**src/rtl/idu_pkg.sv**
```systemverilog
// Shared decode constants for the IDU ALU/branch decode stage: opcodes, funct7 values
// and the ALU/branch operation codes seen by the EXU.
package idu_pkg;

  localparam logic [6:0] OPC_R      = 7'b0110011;
  localparam logic [6:0] OPC_IMM    = 7'b0010011;
  localparam logic [6:0] OPC_BRANCH = 7'b1100011;

  localparam logic [6:0] F7_BASE = 7'h00;
  localparam logic [6:0] F7_ALT  = 7'h20;

  localparam logic [3:0] ALU_ADD  = 4'd0;
  localparam logic [3:0] ALU_SUB  = 4'd1;
  localparam logic [3:0] ALU_XOR  = 4'd2;
  localparam logic [3:0] ALU_OR   = 4'd3;
  localparam logic [3:0] ALU_AND  = 4'd4;
  localparam logic [3:0] ALU_SLL  = 4'd5;
  localparam logic [3:0] ALU_SRL  = 4'd6;
  localparam logic [3:0] ALU_SRA  = 4'd7;
  localparam logic [3:0] ALU_SLT  = 4'd8;
  localparam logic [3:0] ALU_SLTU = 4'd9;
  localparam logic [3:0] ALU_BEQ  = 4'd10;
  localparam logic [3:0] ALU_BNE  = 4'd11;
  localparam logic [3:0] ALU_BLT  = 4'd12;
  localparam logic [3:0] ALU_BGE  = 4'd13;
  localparam logic [3:0] ALU_BLTU = 4'd14;
  localparam logic [3:0] ALU_BGEU = 4'd15;

endpackage

```
**src/rtl/idu_alu_dec_stage_if.sv**
```systemverilog
// Fetch-side valid/ready instruction channel and EXU-side decoded bundle channel.
interface idu_alu_dec_stage_if #(
  parameter int XLEN      = 32,
  parameter int OUT_WIDTH = 4
);
  logic                 in_valid;
  logic                 in_ready;
  logic [31:0]          in_inst;
  logic                 out_valid;
  logic                 out_ready;
  logic [OUT_WIDTH-1:0] out_alu_code;
  logic                 out_use_imm;
  logic                 out_is_branch;
  logic                 out_illegal;
  logic [4:0]           out_rd;
  logic [4:0]           out_rs1;
  logic [4:0]           out_rs2;
  logic [XLEN-1:0]      out_imm;

  modport master (
    output in_valid, in_inst, out_ready,
    input  in_ready, out_valid, out_alu_code, out_use_imm, out_is_branch,
           out_illegal, out_rd, out_rs1, out_rs2, out_imm
  );

  modport slave (
    input  in_valid, in_inst, out_ready,
    output in_ready, out_valid, out_alu_code, out_use_imm, out_is_branch,
           out_illegal, out_rd, out_rs1, out_rs2, out_imm
  );
endinterface

```
**src/rtl/idu_alu_dec_table.sv**
```systemverilog
// Pure combinational RV32 R / OP-IMM / BRANCH decode into ALU code, operand flags,
// register indices and XLEN sign-extended immediate.
module idu_alu_dec_table
  import idu_pkg::*;
#(
  parameter int XLEN          = 32,
  parameter int OUT_WIDTH     = 4,
  parameter bit ENABLE_IMM    = 1'b1,
  parameter bit ENABLE_BRANCH = 1'b1
) (
  input  logic [31:0]          inst,
  output logic [OUT_WIDTH-1:0] alu_code,
  output logic                 use_imm,
  output logic                 is_branch,
  output logic                 illegal,
  output logic [4:0]           rd,
  output logic [4:0]           rs1,
  output logic [4:0]           rs2,
  output logic [XLEN-1:0]      imm
);
  logic [6:0]      opc;
  logic [6:0]      f7;
  logic [2:0]      f3;
  logic [3:0]      code;
  logic            use_imm_d;
  logic            is_branch_d;
  logic            ill;
  logic [XLEN-1:0] imm_d;
  logic [XLEN-1:0] imm_i;
  logic [XLEN-1:0] imm_b;
  logic [XLEN-1:0] imm_sh;

  assign opc = inst[6:0];
  assign f3  = inst[14:12];
  assign f7  = inst[31:25];
  assign rd  = inst[11:7];
  assign rs1 = inst[19:15];
  assign rs2 = inst[24:20];

  assign imm_i  = {{(XLEN-12){inst[31]}}, inst[31:20]};
  assign imm_b  = {{(XLEN-12){inst[31]}}, inst[7], inst[30:25], inst[11:8], 1'b0};
  // Shift-immediates carry funct7 in the upper I-field; the EXU only wants the shamt.
  assign imm_sh = XLEN'(inst[24:20]);

  always_comb begin
    code        = ALU_ADD;
    use_imm_d   = 1'b0;
    is_branch_d = 1'b0;
    ill         = 1'b0;
    imm_d       = '0;
    case (opc)
      OPC_R: begin
        if (f7 == F7_BASE) begin
          case (f3)
            3'd0:    code = ALU_ADD;
            3'd1:    code = ALU_SLL;
            3'd2:    code = ALU_SLT;
            3'd3:    code = ALU_SLTU;
            3'd4:    code = ALU_XOR;
            3'd5:    code = ALU_SRL;
            3'd6:    code = ALU_OR;
            default: code = ALU_AND;
          endcase
        end else if (f7 == F7_ALT && f3 == 3'd0) begin
          code = ALU_SUB;
        end else if (f7 == F7_ALT && f3 == 3'd5) begin
          code = ALU_SRA;
        end else begin
          ill = 1'b1;
        end
      end
      OPC_IMM: begin
        use_imm_d = 1'b1;
        imm_d     = imm_i;
        case (f3)
          3'd0: code = ALU_ADD;
          3'd2: code = ALU_SLT;
          3'd3: code = ALU_SLTU;
          3'd4: code = ALU_XOR;
          3'd6: code = ALU_OR;
          3'd7: code = ALU_AND;
          3'd1: begin
            code  = ALU_SLL;
            imm_d = imm_sh;
            ill   = (f7 != F7_BASE);
          end
          default: begin
            code  = (f7 == F7_ALT) ? ALU_SRA : ALU_SRL;
            imm_d = imm_sh;
            ill   = (f7 != F7_BASE) && (f7 != F7_ALT);
          end
        endcase
        if (!ENABLE_IMM) ill = 1'b1;
      end
      OPC_BRANCH: begin
        is_branch_d = 1'b1;
        imm_d       = imm_b;
        case (f3)
          3'd0:    code = ALU_BEQ;
          3'd1:    code = ALU_BNE;
          3'd4:    code = ALU_BLT;
          3'd5:    code = ALU_BGE;
          3'd6:    code = ALU_BLTU;
          3'd7:    code = ALU_BGEU;
          default: ill  = 1'b1;
        endcase
        if (!ENABLE_BRANCH) ill = 1'b1;
      end
      default: ill = 1'b1;
    endcase
    if (ill) begin
      code        = ALU_ADD;
      use_imm_d   = 1'b0;
      is_branch_d = 1'b0;
      imm_d       = '0;
    end
  end

  assign alu_code  = OUT_WIDTH'(code);
  assign use_imm   = use_imm_d;
  assign is_branch = is_branch_d;
  assign illegal   = ill;
  assign imm       = imm_d;
endmodule

```
**src/rtl/idu_alu_dec_stage.sv**
```systemverilog
// Registered ALU/branch decode stage between IFU and EXU: one-cycle valid/ready
// pipeline slot with flush and a saturating count of accepted illegal instructions.
module idu_alu_dec_stage
  import idu_pkg::*;
#(
  parameter int NR_KEY        = 16,
  parameter int XLEN          = 32,
  parameter bit ENABLE_IMM    = 1'b1,
  parameter bit ENABLE_BRANCH = 1'b1,
  parameter int ILL_CNT_W     = 8
) (
  input  logic                 clk,
  input  logic                 rst,
  input  logic                 flush,
  idu_alu_dec_stage_if.slave   bus,
  output logic [ILL_CNT_W-1:0] ill_count
);
  localparam int OUT_WIDTH = $clog2(NR_KEY);
  localparam logic [ILL_CNT_W-1:0] CNT_MAX = '1;

  logic [OUT_WIDTH-1:0] dec_alu_code;
  logic                 dec_use_imm;
  logic                 dec_is_branch;
  logic                 dec_illegal;
  logic [4:0]           dec_rd;
  logic [4:0]           dec_rs1;
  logic [4:0]           dec_rs2;
  logic [XLEN-1:0]      dec_imm;
  logic                 accept;

  idu_alu_dec_table #(
    .XLEN          (XLEN),
    .OUT_WIDTH     (OUT_WIDTH),
    .ENABLE_IMM    (ENABLE_IMM),
    .ENABLE_BRANCH (ENABLE_BRANCH)
  ) u_table (
    .inst      (bus.in_inst),
    .alu_code  (dec_alu_code),
    .use_imm   (dec_use_imm),
    .is_branch (dec_is_branch),
    .illegal   (dec_illegal),
    .rd        (dec_rd),
    .rs1       (dec_rs1),
    .rs2       (dec_rs2),
    .imm       (dec_imm)
  );

  // Flush forces ready so fetch can be drained even when the EXU is stalled.
  assign bus.in_ready = !bus.out_valid || bus.out_ready || flush;
  assign accept       = bus.in_valid && bus.in_ready && !flush;

  // Decode -> output register stage boundary
  always_ff @(posedge clk or posedge rst) begin
    if (rst) begin
      bus.out_valid     <= 1'b0;
      bus.out_alu_code  <= '0;
      bus.out_use_imm   <= 1'b0;
      bus.out_is_branch <= 1'b0;
      bus.out_illegal   <= 1'b0;
      bus.out_rd        <= '0;
      bus.out_rs1       <= '0;
      bus.out_rs2       <= '0;
      bus.out_imm       <= '0;
      ill_count         <= '0;
    end else begin
      if (accept) begin
        bus.out_valid     <= 1'b1;
        bus.out_alu_code  <= dec_alu_code;
        bus.out_use_imm   <= dec_use_imm;
        bus.out_is_branch <= dec_is_branch;
        bus.out_illegal   <= dec_illegal;
        bus.out_rd        <= dec_rd;
        bus.out_rs1       <= dec_rs1;
        bus.out_rs2       <= dec_rs2;
        bus.out_imm       <= dec_imm;
      end else if (flush || bus.out_ready) begin
        bus.out_valid <= 1'b0;
      end
      if (accept && dec_illegal && ill_count != CNT_MAX) begin
        ill_count <= ill_count + 1'b1;
      end
    end
  end
endmodule

```
**src/flat_wrapper.sv**
```systemverilog
// flat-port wrapper written by rule: the top's interface ports become plain ports
module idu_alu_dec_stage_flat import idu_pkg::*;
#(
  parameter int NR_KEY        = 16,
  parameter int XLEN          = 32,
  parameter bit ENABLE_IMM    = 1'b1,
  parameter bit ENABLE_BRANCH = 1'b1,
  parameter int ILL_CNT_W     = 8
)
  (clk, rst, flush, ill_count, bus_in_valid, bus_in_inst, bus_out_ready, bus_in_ready, bus_out_valid, bus_out_alu_code, bus_out_use_imm, bus_out_is_branch, bus_out_illegal, bus_out_rd, bus_out_rs1, bus_out_rs2, bus_out_imm);
  idu_alu_dec_stage_if #(.XLEN(XLEN), .OUT_WIDTH(4)) bus_i ();
  input  logic clk;
  input  logic rst;
  input  logic flush;
  output logic [ILL_CNT_W-1:0] ill_count;
  input wire logic [$bits(bus_i.in_valid)-1:0] bus_in_valid;
  input wire logic [$bits(bus_i.in_inst)-1:0] bus_in_inst;
  input wire logic [$bits(bus_i.out_ready)-1:0] bus_out_ready;
  output wire logic [$bits(bus_i.in_ready)-1:0] bus_in_ready;
  output wire logic [$bits(bus_i.out_valid)-1:0] bus_out_valid;
  output wire logic [$bits(bus_i.out_alu_code)-1:0] bus_out_alu_code;
  output wire logic [$bits(bus_i.out_use_imm)-1:0] bus_out_use_imm;
  output wire logic [$bits(bus_i.out_is_branch)-1:0] bus_out_is_branch;
  output wire logic [$bits(bus_i.out_illegal)-1:0] bus_out_illegal;
  output wire logic [$bits(bus_i.out_rd)-1:0] bus_out_rd;
  output wire logic [$bits(bus_i.out_rs1)-1:0] bus_out_rs1;
  output wire logic [$bits(bus_i.out_rs2)-1:0] bus_out_rs2;
  output wire logic [$bits(bus_i.out_imm)-1:0] bus_out_imm;
  assign bus_i.in_valid = bus_in_valid;
  assign bus_i.in_inst = bus_in_inst;
  assign bus_i.out_ready = bus_out_ready;
  assign bus_in_ready = bus_i.in_ready;
  assign bus_out_valid = bus_i.out_valid;
  assign bus_out_alu_code = bus_i.out_alu_code;
  assign bus_out_use_imm = bus_i.out_use_imm;
  assign bus_out_is_branch = bus_i.out_is_branch;
  assign bus_out_illegal = bus_i.out_illegal;
  assign bus_out_rd = bus_i.out_rd;
  assign bus_out_rs1 = bus_i.out_rs1;
  assign bus_out_rs2 = bus_i.out_rs2;
  assign bus_out_imm = bus_i.out_imm;
  idu_alu_dec_stage #(.NR_KEY(NR_KEY), .XLEN(XLEN), .ENABLE_IMM(ENABLE_IMM), .ENABLE_BRANCH(ENABLE_BRANCH), .ILL_CNT_W(ILL_CNT_W)) u_core (.clk(clk), .rst(rst), .flush(flush), .bus(bus_i), .ill_count(ill_count));
endmodule
```
**config.mk**
```make
export PLATFORM = ihp-sg13g2
export DESIGN_NAME = idu_alu_dec_stage_flat
export DESIGN_NICKNAME = d
export VERILOG_FILES = /design/src/rtl/idu_pkg.sv /design/src/rtl/idu_alu_dec_stage_if.sv /design/src/rtl/idu_alu_dec_table.sv /design/src/rtl/idu_alu_dec_stage.sv /design/src/flat_wrapper.sv
export SDC_FILE = /design/constraint.sdc
export NUM_CORES = 1
export LEC_CHECK = 0
export ABC_AREA = 0
export BUFFER_PORTS_ARGS = -buffer_cell sg13g2_buf_2
export CAP_MARGIN = 5
export CORE_MARGIN = 22
export CORE_UTILIZATION = 49
export CTS_CLUSTER_SIZE = 7
export DETAILED_ROUTE_END_ITERATION = 10
export HOLD_SLACK_MARGIN = 0.02
export PLACE_DENSITY = 0.81
export SYNTH_ARGS = -nofsm -noshare
export SYNTH_HDL_FRONTEND = slang
export SYNTH_SLANG_ARGS = --single-unit
```
**constraint.sdc**
```tcl
create_clock -name clk -period 1.45 [get_ports clk]
set_input_delay 0.145 -clock clk [delete_from_list [all_inputs] [get_ports clk]]
set_output_delay 0.145 -clock clk [all_outputs]
set_load 0.01 [all_outputs]
```
==> impl_results.md, run 1 <==
* Run status: completed
* Crit path required time at 1.55 ns
* First-pass GRT wire length at approximately 13000 µm
* Longest Clk Path Bufs at 2
* Drt drc at 0
* Max-slew violations at 0
* Area of the multi-input gates at roughly 1500 µm²
* Std cell rows at 23
* Post-synthesis sequential area ratio at 54.7%
* Reg-to-Reg Start: u_core.bus.out_valid$_DFFE_PP0P_
* Post-DP HPWL at 7500 µm
* CP peak stage delay at 0.21 ns
* Final min period at 1.13 ns
* Number of global-route vias before repair at between 1500 and 2000
* TritonCTS clock tree: built
* Starting Density at between 50% and 60%
* Hold path startpoint: bus_in_inst[28]
* Die area at 17900 µm²
* Synth top area cells: dfrbpq_1, mux2_1, o21ai_1
* Syn Inst Count at 222
* Combinational share of power at 15.1%
* Sequential group share of total power at 67.4%
* Metal3 WL at 4300 µm
* DRT iter0 DRCs at 71
* Via density at 5.53
* Max Clock Freq at 882 MHz
* Cell taking the most area after synthesis: dfrbpq_1
* P per Cell Area at 574 nW/µm²
* Layout area overhead at 26.1%
* Clock Tree Root: buf_4
* Worst Tran Pin Value at roughly 0.3 ns
* Synth Warn # at 1
* Post-cts sizing count at 0
* Mapped Area at 3940 µm²
* Flip-flop and latch area at 2160 µm²
* Number of clock sinks at 44
* Most frequent cells after synthesis: dfrbpq_1, buf_1, nand2_1
* Fraction of layout cells with a size suffix above 1 at 35.8%
* GRT Util Overall at 6.87%
* Clock Latency Late Sink at ~0.23 ns
* Int Power at 2300 µW
* CP Class: in2reg
* Sw Pwr at 553 µW
* Antenna Cells at 0
* Global route overflow at 0
* Post-CTS setup buffer count at 0
* Lkg Pwr at a little over 0.2 µW
* RSZ-0062 raised after global routing: false
* DR vias at 1837
* Min-delay worst type: in2reg
* Library cells used by synthesis at 30
* Largest net degree at the start of global routing at 9
* Peak supply drop at 0.00952 V
* Final nets at 367
* Slowest stage cell, crit path: nor4_2
* Wl on Metal2 at around 4600 µm
* Die width at ~130 µm
* Switching share of total power at 19.4%
* CP Launch Point: bus_in_inst[28]
* Crit path max-delay family: simple AND/OR/NAND/NOR gates
* Antenna-violating nets left at 0
* Final Wtd Congestion at 0.565
* Mapped Avg Cell Area at 17.7 µm²
* Routed Metal4 length at between 20 and 30 µm
* Drt first pass iters at 4
* I/O Pins at approximately 100
* Most numerous cell in the Yosys netlist: dfrbpq_1
* Syn nets at 259
* Max cap viols at 0
* Core area at 7760 µm²
* Fin. Hold Viols at 0
* Final-layout fill cell count at 386
* Reg clk slew, reported paths at 0.05 ns
* Hold EP: u_core.bus.out_imm[8]$_DFFE_PP0P_
* Worst Path Buf+Inv at 2
* Fin Clk Skew at 0.00429 ns
* Worst Hold Path Cells at 3
* Startpoint types: input port
* CTS Hold Buffers Added at 0
* Final worst-path cycle share at 78.2%
* Final wirelength at 8900 µm
* Clock network fraction of total power at 17.5%
* R2r setup slk at 0.38 ns
* R2r endpoint: u_core.ill_count[1]$_DFFE_PP0P_
* R2R cell count at 6
* Critical Path End Type: register
* Synth top area share at 54.7%
* CTS H-tree lvls at 3
* Fin Setup TNS at 0 ns
* Most used DFF post-synth: dfrbpq_1
* Wire length per cell at ~27 µm
* Crit Path Max Fanout at 8
* Final hold slack at 0.0886 ns
* Die Ht at roughly 130 µm
* Initial antenna violation count at 0
* Max-fanout violation count at 0
* Cells along the critical path: buf_2 -> nor4_2 -> a22oi_1 -> or3_1 -> a21oi_2 -> buf_1 -> nand3_1 -> o21ai_1
* Total CTS buffers at 9
* Slew margin rel. at approximately nine tenths
* PortBufs at 100
* Crit path DAT at ~1.2 ns
* Flops & latches, synth at 44
* # setup viols final at 0
* Tap cells at 0
worst reg2reg max path: stages, from the launching register on:
cell and delay (ns):
dfrbpq_1 0.18, nor2b_1 0.09, nor2_2 0.15, buf_2 0.16, nand2_1 0.08, nor3_1 0.15, xor2_1 0.14
cells in the final DEF (no fill, tap or decap):
cell type    n
a21oi_2      1
and2_1       4
nand2_1     23
a21oi_1      6
nand3_1      7
xnor2_1      2
buf_1       19
nor3_1       5
dfrbpq_1    44
a22oi_1      7
and4_1       1
nor4_2       3
or3_1        1
nand4_1      3
nor2b_1      4
or2_1        1
a221oi_1     2
nand2b_1     6
nor2_1       6
inv_1       21
nor4_1       1
nor3_2       1
buf_2      104
o21ai_1     22
nor2_2       1
buf_4        9
mux2_1      19
a21o_1       3
or4_1        1
xor2_1       2
nand3b_1     3
worst max path at each step:
stage                     slack (ns)                                      to  cells past startpoint
after CTS                       0.34       u_core.bus.out_imm[6]$_DFFE_PP0P_                      8
after global placement          0.17       u_core.bus.out_imm[7]$_DFFE_PP0P_                      8
final                           0.32       u_core.bus.out_imm[7]$_DFFE_PP0P_                      8
after detailed placement        0.09       u_core.bus.out_imm[6]$_DFFE_PP0P_                      8
after global routing            0.27       u_core.bus.out_imm[6]$_DFFE_PP0P_                      8
after floorplan                 0.33  u_core.bus.out_alu_code[0]$_DFFE_PP0P_                      1
through the flow:
| step | cell area [µm²] | instances | util (%) | total power [µW] | worst slack [ns] |
|---|---|---|---|---|---|
| after floorplan | 3940 | 222 | - | 2140 | 0.329 |
| after global placement | 4820 | 319 | 62.0 | 2360 | 0.166 |
| after detailed placement | 4820 | 319 | 62.0 | 2380 | 0.0947 |
| after CTS | 4970 | 332 | 64.0 | 2870 | 0.337 |
| after global routing | 4970 | 332 | 64.0 | 2960 | 0.272 |
| final | 4970 | 332 | 64.0 | 2850 | 0.316 |
power by group through the flow:
stage	sequential (µW)	clock [µW]	combinational, µW
after CTS	1930	509	437
final	1920	499	430
after global routing	1940	549	472
after detailed placement	1950	0	435
after global placement	1940	0	424
after floorplan	1960	0	179
cell families after synthesis:
group | count (synthesis) | share of synthesized area (%)
buffers and inverters | 43 | 7.55
and+or+nand+nor | 71 | 17.0
DFF | 44 | 54.7
muxes | 19 | 8.75
xor gates and xnor gates | 4 | 1.47
AOI/OAI and AO/OA | 41 | 10.4
layer usage:
| layer | GRT usage, % | up-vias | part of all wire (%) |
|---|---|---|---|
| Metal5 | 0 | - | 0 |
| Metal4 | 0 | 0 | 0.31 |
| Metal3 | 12.0 | 4 | 48 |
| Metal2 | 16.0 | 837 | 51 |
| Metal1 | - | 996 | - |
sequential cells by signal, summed over array words and instances, names as in the netlist:
register	count
u_core.bus.out_valid	1
u_core.bus.out_is_branch	1
u_core.bus.out_alu_code	4
u_core.bus.out_imm	13
u_core.bus.out_rd	5
u_core.bus.out_illegal	1
u_core.bus.out_rs1	5
u_core.bus.out_use_imm	1
u_core.ill_count	8
u_core.bus.out_rs2	5
area by class of cell:
type                    count  area share, %
inverters                  17           1.86
flip-flops and latches     44           43.4
clock inverters             4          0.438
clock buffers               9           2.63
multi-input cells         135           29.9
repair buffers            123           21.8
No activity file was read; power rests on OpenSTA's default activity.
==> inputs of run 2 (changes only) <==
Clock period 1.45 ns to 1.05 ns, I/O delays scaled along.
==> impl_results.md, run 2 (synthesized netlist as in run 1, its figures left out) <==
* Run status: completed
* CTS Hold Buffers Added at 0 (unchanged)
* Reg-to-Reg Start: u_core.bus.out_valid$_DFFE_PP0P_
* R2r setup slk at 0.07 ns (-0.31 ns)
* Metal3 WL at 4160 µm (-3.3%)
* CP peak stage delay at 0.16 ns (-0.05 ns)
* Peak supply drop at 0.0116 V (+22%)
* Die Ht at 134 µm (unchanged)
* Total CTS buffers at 9 (unchanged)
* Lkg Pwr at 0.189 µW (-8.7%)
* Reg clk slew, reported paths at 0.04 ns (about the same)
* CP Launch Point: bus_in_inst[13]
* Crit path DAT at 1.10 ns (-0.13 ns)
* # setup viols final at 0 (unchanged)
* Antenna Cells at 0 (unchanged)
* Wl on Metal2 at 5040 µm (+10%)
* Max Clock Freq at 1000 MHz
* Fraction of layout cells with a size suffix above 1 at 36.8% (+0.94 points)
* P per Cell Area at 746 nW/µm² (+30%)
* Slowest stage cell, crit path: nor4_2
* Layout area overhead at 35.7%
* CP Class: in2reg
* Largest Register: u_core.bus.out_imm
* Drt first pass iters at 4 (unchanged)
* Clock Tree Root: buf_4
* Number of clock sinks at 44 (unchanged)
* Routed Metal4 length at 206 µm (+640%)
* Worst Hold Path Cells at 3 (unchanged)
* Final worst-path cycle share at a little over nine tenths
* Tap cells at 0 (unchanged)
* DRT iter0 DRCs at 127 (+79%)
* Cells along the critical path: buf_2 -> buf_1 -> inv_1 -> a21oi_1 -> or3_1 -> a21oi_2 -> buf_2 -> nor4_2 -> xor2_1
* Slew margin rel. at 91.5% (+3.4 points)
* Largest net degree at the start of global routing at 9 (unchanged)
* Final hold slack at 0.0556 ns (-0.0330 ns)
* Max reg flops at 13 (unchanged)
* Placed inst area at 5130 µm² (+6.6%)
* Startpoint types: input port
* CTS H-tree lvls at 3 (unchanged)
* Hold path startpoint: bus_in_inst[20]
* Final-layout fill cell count at 372 (-3.6%)
* Longest Clk Path Bufs at 2 (unchanged)
* Worst path most repeated cell: buf_2
* Critical Path End Type: register
* Post-DP HPWL at 7980 µm (+6.5%)
* PortBufs at 100 (unchanged)
* Crit path max-delay family: buffers and inverters
* Number of global-route vias before repair at 2012 (+1.8%)
* Clock Latency Late Sink at 0.22 ns (about the same)
* Biggest regs: u_core.bus.out_imm x13, u_core.ill_count x8
* Wire length per cell at 25.6 µm (-4.4%)
* Global route overflow at 0 (unchanged)
* Final wirelength at 9400 µm (+5.7%)
* Final Wtd Congestion at 0.563 (-0.34%)
* Final nets at 402 (+9.5%)
* Most frequent cells in the layout: buf_2, dfrbpq_1, buf_1
* I/O Pins at 101 (unchanged)
* R2r endpoint: u_core.bus.out_imm[7]$_DFFE_PP0P_
* TritonCTS clock tree: built
* GRT Util Overall at 7.15% (+0.29 points)
* Max cap viols at 0 (unchanged)
* Max-fanout violation count at 0 (unchanged)
* Initial antenna violation count at 0 (unchanged)
* First-pass GRT wire length at 13800 µm (+3.2%)
* Fin. Hold Viols at 0 (unchanged)
* Worst Path Buf+Inv at 4 (+2)
* Starting Density at 50.7% (unchanged)
* Antenna-violating nets left at 0 (unchanged)
* Worst Tran Pin Value at 0.213 ns (-0.0858 ns)
* Final instance area at 5350 µm² (+7.6%)
* Final min period at 0.997 ns
* Setup WS pre-CTS at -0.195 ns (-0.289 ns)
* Min-delay worst type: in2reg
* Via density at 5.35 (-3.4%)
* Max-slew violations at 0 (unchanged)
* Std cell rows at 23 (unchanged)
* R2R cell count at 7 (+1)
* Fin Clk Skew at 0.00395 ns (-0.000339 ns)
* Most common cell after layout, fill and taps aside: buf_2
* Crit Path Max Fanout at 7 (-1)
* DR vias at 1962 (+6.8%)
* Core area at 7760 µm² (unchanged)
* Drt drc at 0 (unchanged)
* RSZ-0062 raised after global routing: true
* Hold EP: u_core.bus.out_imm[0]$_DFFE_PP0P_
* Die width at 134 µm (unchanged)
* PnR worst setup slack at 0.0535 ns (-0.263 ns)
* Crit path required time at 1.15 ns (-0.40 ns)
* Die area at 17900 µm² (unchanged)
## run 2: changes by cell type in the layout (fill, tap and decap cells not counted), moves of 2 or more
cell    before  now
buf_4        9   11
nor3_1       5    3
buf_8        0    5
buf_1       19   42
buf_2      104  109
nor3_2       1    3
## run 2: layout make-up
type	instances	area, µm²	area share (%)
Timing Repair Buffer	158	1440	26.9
Multi-Input combinational cell	135	1500	28.1
Inverter	17	94.3	1.76
Clock buffer	9	131	2.44
Clock inverter	4	21.8	0.407
Sequential cell	44	2160	40.3
## run 2: per-layer routing
layer / part of all wire [%] / vias up / track usage (%)
Metal3: 44 / 30 / 11.3
Metal1: - / 1071 / -
Metal4: 2.2 / 0 / 0
Metal5: 0 / - / 0
Metal2: 54 / 861 / 18.2
## run 2: worst max path at each step
stage	to	depth (start not counted)
2_1_floorplan	u_core.bus.out_imm[10]$_DFFE_PP0P_	7
3_3_place_gp	u_core.bus.out_imm[30]$_DFFE_PP0P_	8
3_5_place_dp	u_core.bus.out_imm[6]$_DFFE_PP0P_	8
4_1_cts	u_core.ill_count[4]$_DFFE_PP0P_	5
5_1_grt	u_core.ill_count[4]$_DFFE_PP0P_	9
6_report	u_core.ill_count[4]$_DFFE_PP0P_	9
## run 2: tightest hold or removal path: stages
cell and delay (ns):
buf_2 0.06, nand3_1 0.04, o21ai_1 0.04
## run 2: what timing repair did
action / in CTS / in global routing
setup buffers: 0 / 5
endpoints found under the setup margin: 0 / 19
gates resized for setup: 0 / 5
## run 2: stage by stage
stage / cells / utilization, % / total power [µW] / setup TNS, ns
detailed placement: 349 / 66.1 / 3330 / -3.25
CTS: 362 / 68.1 / 4020 / 0
global placement: 349 / 66.1 / 3300 / -1.80
global route: 367 / 68.9 / 4160 / -0.0125
floorplan: 222 / - / 2960 / 0
finish: 367 / 68.9 / 3990 / 0
## run 2: where the power goes
group          switching (µW)  internal, µW
registers                 102          2540
clock network             358           326
logic                     317           344
